--- src/rtl/shared_ram_arbiter.sv ---
// ============================================================================
// Module   : shared_ram_arbiter
// Purpose  : Round-robin arbiter and access sequencer that shares one
//            single-port, synchronous-read RAM/peripheral port between
//            NUM_REQ requesters. Each granted access takes four cycles:
//            IDLE (arbitrate) -> ACCESS (port strobed) -> CAPTURE (read
//            data returns) -> ACK (one-cycle acknowledge).
// Ports    : clk, reset        - clock, synchronous active-high reset
//            req/req_write     - per-requester request level and direction
//            req_addr/wdata    - flattened per-requester address / data
//            ack, rdata        - one-hot completion pulse, read data
//            grant_id, busy    - current/last granted index, not-idle flag
//            ram_*             - shared port (all registered outputs)
// Revision : 1.0 - initial release
// ============================================================================
`default_nettype none

module shared_ram_arbiter #(
  parameter int NUM_REQ = 3,
  parameter int ADDR_W  = 8,
  parameter int DATA_W  = 8
) (
  input  logic                         clk,
  input  logic                         reset,
  input  logic [NUM_REQ-1:0]           req,
  input  logic [NUM_REQ-1:0]           req_write,
  input  logic [NUM_REQ*ADDR_W-1:0]    req_addr,
  input  logic [NUM_REQ*DATA_W-1:0]    req_wdata,
  output logic [NUM_REQ-1:0]           ack,
  output logic [DATA_W-1:0]            rdata,
  output logic [$clog2(NUM_REQ)-1:0]   grant_id,
  output logic                         busy,
  output logic                         ram_enable,
  output logic                         ram_write,
  output logic                         ram_read,
  output logic [ADDR_W-1:0]            ram_address,
  output logic [DATA_W-1:0]            ram_data_in,
  input  logic [DATA_W-1:0]            ram_data_out
);

  localparam int GW = $clog2(NUM_REQ);

  localparam logic [1:0] S_IDLE    = 2'd0;
  localparam logic [1:0] S_ACCESS  = 2'd1;
  localparam logic [1:0] S_CAPTURE = 2'd2;
  localparam logic [1:0] S_ACK     = 2'd3;

  logic [1:0]         state_q, state_d;
  logic [GW-1:0]      last_grant_q, last_grant_d;
  logic [GW-1:0]      grant_q, grant_d;
  logic               wr_q, wr_d;
  logic [NUM_REQ-1:0] ack_q, ack_d;
  logic [DATA_W-1:0]  rdata_q, rdata_d;
  logic               busy_q, busy_d;
  logic               en_q, en_d;
  logic               rw_q, rw_d;
  logic               rd_q, rd_d;
  logic [ADDR_W-1:0]  addr_q, addr_d;
  logic [DATA_W-1:0]  din_q, din_d;

  logic               found;
  logic [GW-1:0]      winner;

  logic [ADDR_W-1:0]  addr_arr  [NUM_REQ];
  logic [DATA_W-1:0]  wdata_arr [NUM_REQ];

  generate
    for (genvar i = 0; i < NUM_REQ; i++) begin : g_unpack
      assign addr_arr[i]  = req_addr[i*ADDR_W +: ADDR_W];
      assign wdata_arr[i] = req_wdata[i*DATA_W +: DATA_W];
    end
  endgenerate

  // Round-robin search: starts one past the last grant, so the most recently
  // served requester is considered last.
  always_comb begin
    found  = 1'b0;
    winner = '0;
    for (int k = 1; k <= NUM_REQ; k++) begin
      if (!found && req[(int'(last_grant_q) + k) % NUM_REQ]) begin
        found  = 1'b1;
        winner = GW'((int'(last_grant_q) + k) % NUM_REQ);
      end
    end
  end

  // State register
  always_ff @(posedge clk) begin
    if (reset) begin
      state_q <= S_IDLE;
    end else begin
      state_q <= state_d;
    end
  end

  // Next-state logic
  always_comb begin
    state_d = state_q;
    case (state_q)
      S_IDLE:    if (found) state_d = S_ACCESS;
      S_ACCESS:  state_d = S_CAPTURE;
      S_CAPTURE: state_d = S_ACK;
      S_ACK:     state_d = S_IDLE;
      default:   state_d = S_IDLE;
    endcase
  end

  // Output / datapath next values. Strobes and ack default low so each is
  // a single-cycle pulse in the cycle after the state that sets it.
  always_comb begin
    last_grant_d = last_grant_q;
    grant_d      = grant_q;
    wr_d         = wr_q;
    ack_d        = '0;
    rdata_d      = rdata_q;
    en_d         = 1'b0;
    rw_d         = 1'b0;
    rd_d         = 1'b0;
    addr_d       = addr_q;
    din_d        = din_q;
    busy_d       = (state_d != S_IDLE);
    case (state_q)
      S_IDLE: begin
        if (found) begin
          last_grant_d = winner;
          grant_d      = winner;
          wr_d         = req_write[winner];
          en_d         = 1'b1;
          rw_d         = req_write[winner];
          rd_d         = ~req_write[winner];
          addr_d       = addr_arr[winner];
          din_d        = wdata_arr[winner];
        end
      end
      S_CAPTURE: begin
        if (!wr_q) rdata_d = ram_data_out;
        ack_d[grant_q] = 1'b1;
      end
      default: begin
      end
    endcase
  end

  // Datapath registers
  always_ff @(posedge clk) begin
    if (reset) begin
      last_grant_q <= GW'(NUM_REQ - 1);
      grant_q      <= '0;
      wr_q         <= 1'b0;
      ack_q        <= '0;
      rdata_q      <= '0;
      busy_q       <= 1'b0;
      en_q         <= 1'b0;
      rw_q         <= 1'b0;
      rd_q         <= 1'b0;
      addr_q       <= '0;
      din_q        <= '0;
    end else begin
      last_grant_q <= last_grant_d;
      grant_q      <= grant_d;
      wr_q         <= wr_d;
      ack_q        <= ack_d;
      rdata_q      <= rdata_d;
      busy_q       <= busy_d;
      en_q         <= en_d;
      rw_q         <= rw_d;
      rd_q         <= rd_d;
      addr_q       <= addr_d;
      din_q        <= din_d;
    end
  end

  assign ack         = ack_q;
  assign rdata       = rdata_q;
  assign grant_id    = grant_q;
  assign busy        = busy_q;
  assign ram_enable  = en_q;
  assign ram_write   = rw_q;
  assign ram_read    = rd_q;
  assign ram_address = addr_q;
  assign ram_data_in = din_q;

endmodule

`default_nettype wire

--- config.mk ---
export PLATFORM = ihp-sg13g2
export DESIGN_NAME = shared_ram_arbiter
export DESIGN_NICKNAME = d
export VERILOG_FILES = /design/src/rtl/shared_ram_arbiter.sv
export SDC_FILE = /design/constraint.sdc
export NUM_CORES = 1
export LEC_CHECK = 0
export ABC_CLOCK_PERIOD_IN_PS = 3100
export BUFFER_PORTS_ARGS = -buffer_cell sg13g2_buf_2
export CELL_PAD_IN_SITES_DETAIL_PLACEMENT = 1
export CELL_PAD_IN_SITES_GLOBAL_PLACEMENT = 2
export CORE_MARGIN = 20
export CORE_UTILIZATION = 32
export DETAILED_ROUTE_END_ITERATION = 8
export PLACE_DENSITY = 0.95
export SLEW_MARGIN = 5
export SYNTH_ARGS = -nofsm -noshare
export SYNTH_HDL_FRONTEND = slang
export SYNTH_SLANG_ARGS = --single-unit
export TNS_END_PERCENT = 50
--- constraint.sdc ---
create_clock -name clk -period 3.1 [get_ports clk]
set_input_delay 0.155 -clock clk [delete_from_list [all_inputs] [get_ports clk]]
set_output_delay 0.155 -clock clk [all_outputs]
set_load 0.01 [all_outputs]
**Yosys cells after proc, flatten, opt, wreduce, memory -nomap -nowiden**

Cells that the tools add are included.

- Register bits after elaboration: 38
- Input port bits: 64
- Word-level logic and storage cells: 74

- Add/subtract/negate cells: 3
- Divide/modulo/power cells: 3
- $lt $le $gt $ge: 7
- Equal/unequal tests: 3
- Multiplexer cells: 28
- Bitwise logic cells: 6
- Reduce and logical (&&, ||, !) cells: 12

Operators with widths:

| operator | number |
|---|---|
| < comparator 32 x 4 -> 1 bit, second input constant | 3 |
| modulo 32 x 3 -> 32 bit, second input constant | 3 |
| binary-select mux 8 bit (select 2 bit) | 2 |
| 2-to-1 mux 8 bit | 4 |
| 2-to-1 mux 1 bit | 12 |
| binary-select mux 1 bit (select 2 bit) | 4 |
| 2-to-1 mux 2 bit | 4 |
| case mux 2 bit (4 select lines) | 1 |
| adder 2 x 2 -> 3 bit, second input constant | 2 |
| < comparator 2 x 3 -> 1 bit, second input constant | 2 |
| inverter 1 bit | 5 |
| == test 2 bit, second input constant | 2 |
| AND reduction 2 bit | 2 |
| OR reduction 2 bit | 2 |
| adder 2 x 1 -> 3 bit, second input constant | 1 |
| greater-or-equal comparator 3 bit, second input constant | 1 |
| logical AND 1 bit | 3 |
| inverter 2 -> 3 bit | 1 |
| OR reduction 3 bit | 1 |
| demux 1 bit (select 2 bit) | 1 |
| == test 2 x 1 -> 1 bit, second input constant | 1 |
| greater-or-equal comparator 2 x 1 -> 1 bit, second input constant | 1 |
| zero test 1 bit | 2 |
| zero test 2 bit | 1 |
| nonzero test 2 bit | 1 |

**Logic depth before layout (Yosys ltp)**

- Word-level depth: 16
- Gate-level depth with buffers: 7
- Gate-level depth less buffers: 5

**Least setup slack after synthesis**

No wires, ideal clock.

- Path kind: reg2reg
- Start point: register last_grant_q[1]
- End point: register addr_q[0] (netlist: ram_address[0])
- Arrival: 896 ps
- Required time: 2973 ps
- Setup slack: 2077 ps
- Stages on the path, launching flop included: 7
- Buffers on the path: 2
- Cell sequence: dfrbpq_1 a21o_1 a221oi_1 buf_8 buf_16 mux2_1 o21ai_1

- Word-level cells in the longest chain between the ends: 16

RTL lines:

| item | line | RTL |
|---|---|---|
| from (decl) | 49 | `logic [GW-1:0] last_grant_q, last_grant_d;` |
| from (signal assigned) | 147 | `last_grant_q <= GW'(NUM_REQ - 1);` |
| from (signal assigned) | 159 | `last_grant_q <= last_grant_d;` |
| adder 2 x 1 -> 3 bit | 80, 82 |  |
| modulo 32 x 3 -> 32 bit | 80, 82 |  |
| binary-select mux 1 bit (select 2 bit) | 80 | `if (!found && req[(int'(last_grant_q) + k) % NUM_REQ]) begin` |
| 2-to-1 mux 1 bit (not written as such) (2 in a row) | 80 |  |
| 2-to-1 mux 1 bit | 80 |  |
| zero test 1 bit | 80 |  |
| logical AND 1 bit | 80 |  |
| 2-to-1 mux 1 bit | 80 |  |
| zero test 1 bit | 80 |  |
| logical AND 1 bit | 80 |  |
| 2-to-1 mux 2 bit | 80 |  |
| inverter 2 -> 3 bit (not written as such) | 131 | `addr_d = addr_arr[winner];` |
| binary-select mux 8 bit (select 2 bit) | 131 |  |
| 2-to-1 mux 8 bit (not written as such) (2 in a row) | 131 |  |
| to (signal assigned) | 168 | `addr_q <= addr_d;` |
| to (decl) | 58 | `logic [ADDR_W-1:0] addr_q, addr_d;` |

Several ways; a longest one is shown, not always the timed one. The select of a mux whose other input is x is not followed.
A chain may end at the register's enable or synchronous reset.

**Final worst setup path**

- Start point: register last_grant_q[1]
- End point: register addr_q[2] (netlist: ram_address[2])

The elaborated chain is that of the path after synthesis.

==> summary.md <==
| Metric | Value |
|---|---|
| DRT iter0 DRCs | 80 |
| Routed wl Metal4 | 97 µm |
| Critical path endpoint category | flop |
| Overall Global Routing Usage | 5.734% |
| Setup repair bufs after CTS | 0 |
| Worst-Margin Slew | 444.9 ps |
| Tcrit/Tclk final | 51.23% |
| Routed Metal3 length | about 4200 µm |
| Max Fanout on Critical Path | 6 |
| Fmax | 629.7 MHz |
| Synth cell count leaders | 52 x inv_1, 37 x dfrbpq_1, 19 x a22oi_1 |
| Metal2 WL | 5115 µm |
| Cts bufs inserted | 9 |
| Area growth syn-to-layout | 30.56% |
| Synth Flop Type | dfrbpq_1 |
| Die height | about 150 µm |
| Final Hold Vio Count | 0 |
| Max-fanout violation count | 0 |
| Vias | 1,933 |
| Max Clock Skew | 7.679 ps |
| RSZ-0062 raised after global routing | no |
| Worst setup SP type | flop |
| CTS resizes | 0 |
| Power Dens Cells | 237.0 nW/µm² |
| N_taps | 0 |
| Initial antenna violation count | 0 |
| Drt first pass iters | 4 |
| Status | completed |
| WL final | 9387 µm |
| DRC | 0 |
| Internal power | 0.9375 mW |
| Post-Synthesis Cell Area | slightly below 4000 µm² |
| Post-DRT Antenna Nets | 0 |
| Max clock buf depth | 2 |
| Largest net degree at the start of global routing | 9 |
| Sequential cell area fraction in the yosys report | between 40% and 50% |
| Root Buffer | buf_4 |
| IO Pins | 97 |
| Minimum clock period | roughly 1600 ps |
| Setup tns final | 0 ps |
| Crit path from | last_grant_q[1] |
| WS Path Type | flop to flop |
| Share of the synthesized area in the top cell type | 47.20% |
| Register share of total power | 62.2% |
| Comb pwr share | a little under a fifth |
| # fillers | 872 |
| NumNets Final | 453 |
| Final Worst Setup Slack | 1512 ps |
| Hpwl dp | 7934 µm |
| Vias in the first global route | 2,090 |
| First-pass GRT wire length | 14,020 µm |
| Max_cap viols | 0 |
| DR WL/cell | between 20 and 25 µm |
| Vias per cell | 4.956 |
| TritonCTS clock tree | built |
| Net Sw Frac | a little over a fifth |
| Synth warnings | 1 |
| Port-buffer cells | 96 |
| Clock transition at path regs | 40 ps |
| Worst rel slew slack | 82.26% |
| #FFs+latches synth | 37 |
| Grt ovf | 0 |
| H-tree depth | 3 |
| Clock power share | around a fifth |
| Complex-gate fraction of the synthesized area | between 10% and 20% |
| Clock Latency Late Sink | 230 ps |
| Synth top area cells | dfrbpq_1 47%, mux2_1 8.0%, inv_1 7.4% |
| RePlAce Congestion | 0.5516 |
| Area leader, netlist | dfrbpq_1 |
| VDD IR-drop max | 2.793 mV |
| Ant diodes | 0 |
| Avg Inst Size Synth | 15.68 µm² |
| Reg-to-Reg End | ram_address[2] |
| Critical register-to-register path startpoint | last_grant_q[1] |
| Multi-input logic area | 1499 µm² |
| CP endpoint | ram_address[2] |
| Mux contribution to synthesized area | 8.551% |
| CTS Sinks | 37 |
| HP Class | primary input to flop |
| Slew Limit Fails | 0 |
| Largest family of logic cells by synthesized area | simple AND/OR/NAND/NOR gates |
| Die X | 149.6 µm |
| Cts hold-fix bufs | 0 |
| Simple-gate portion of the synthesized area | 15.92% |
| FF-to-FF path depth | 6 |
| Data required time at the worst endpoint | approximately 3200 ps |
| Initial Util | between 30% and 40% |
| Cell Rows | 28 |
| Die area | 22,370 µm² |
| Synth cell types | 30 |
| Worst EP arrival | roughly 1700 ps |
| Core Area | 11,530 µm² |
| XOR/XNOR Fraction of Synth Area | 0% |
| Post-Syn Instances | 245 |
| Pre-CTS setup slack | 1448 ps |
| Pleak | approximately 390 nW |
| Final setup vio count | 0 |
| Share of post-route cells with drive strength above 1 | just under 30% |
| Top-count cell post-synth | inv_1 |
| NetSw | 0.2504 mW |
| Flop2flop setup slack | between 1500 and 2000 ps |
| Reg area | 1813 µm² |
-- logic make-up (layout without fill, tap and decap cells) --
logic type | after synthesis | count (layout)
other | 1 | 37
buffers and inverters | 69 | 178
AOI/OAI and AO/OA | 55 | 55
DFF | 37 | 37
and+or+nand+nor | 65 | 65
muxes | 18 | 18
-- layer usage --
metal	global-route usage [%]	share of wire, %	vias to the layer above
Metal3	9.140	44	15
Metal4	0	1.0	0
Metal1	-	-	1086
Metal5	0	0	-
Metal2	14.41	54	832
-- critical path, cell delays in order (launching register included) --
cell and delay (ps):
dfrbpq_1 210, a21o_1 120, a221oi_1 370, buf_1 240, buf_1 200, mux2_1 200, o21ai_1 100
-- how the worst min path moves through the flow --
stage,from,to,cells past startpoint
after CTS,ram_data_out[2],rdata[2],3
after global routing,ram_data_out[2],rdata[2],3
after global placement,rdata[3],rdata[3],2
after detailed placement,rdata[2],rdata[2],2
after floorplan,ram_data_out[0],rdata[0],2
final,ram_data_out[1],rdata[1],3
-- sequential cells by signal, indices dropped and copies added (netlist names) --
register      cells
ram_address       8
ram_data_in       8
rdata             8
ack               3
last_grant_q      2
state_q           2
busy              1
grant_id          1
ram_enable        1
ram_read          1
ram_write         1
wr_q              1
-- stage by stage --
step	util (%)	instances	total power, mW	instance area [µm²]	hold slack, ps
2_1_floorplan	-	281	0.8912	4102	260.8
4_1_cts	43.49	390	1.203	5015	94.76
3_3_place_gp	42.21	378	0.9711	4868	285.9
6_report	43.49	390	1.188	5015	103.9
3_5_place_dp	42.21	378	0.9791	4868	290.1
5_1_grt	43.49	390	1.244	5015	94.47
-- placed cells by master, fill, tap and decap left out, types with 2 or more instances in the layout --
master | Yosys | routed
buf_2 | 2 | 96
a21o_1 | 4 | 4
nor3_1 | 2 | 2
nor4_1 | 13 | 13
nand2_1 | 17 | 17
and2_1 | 7 | 7
or2_1 | 3 | 3
buf_1 | 10 | 17
a22oi_1 | 19 | 19
inv_1 | 52 | 55
a221oi_1 | 2 | 2
o21ai_1 | 17 | 17
mux2_1 | 17 | 17
buf_4 | 0 | 9
nand2b_2 | 2 | 2
nor2_1 | 3 | 3
tiehi | 1 | 37
dfrbpq_1 | 37 | 37
a21oi_1 | 13 | 13
nor2b_1 | 11 | 11
-- power by group through the flow --
stage / Sequential (mW) / Combinational, mW / Clock, mW
CTS: 0.740 / 0.233 / 0.230
global placement: 0.746 / 0.226 / 0
global route: 0.743 / 0.253 / 0.247
finish: 0.739 / 0.227 / 0.222
detailed placement: 0.748 / 0.231 / 0
floorplan: 0.753 / 0.138 / 0
-- area by class of cell --
| type | count | share of cell area [%] |
|---|---|---|
| clock inverters | 3 | 0.3256 |
| repair buffers | 113 | 19.83 |
| clock buffers | 9 | 2.605 |
| tie cells | 37 | 5.355 |
| flip-flops and latches | 37 | 36.14 |
| inverters | 53 | 5.861 |
| multi-input cells | 138 | 29.88 |
Note: power is estimated with default switching activity, not from simulation.
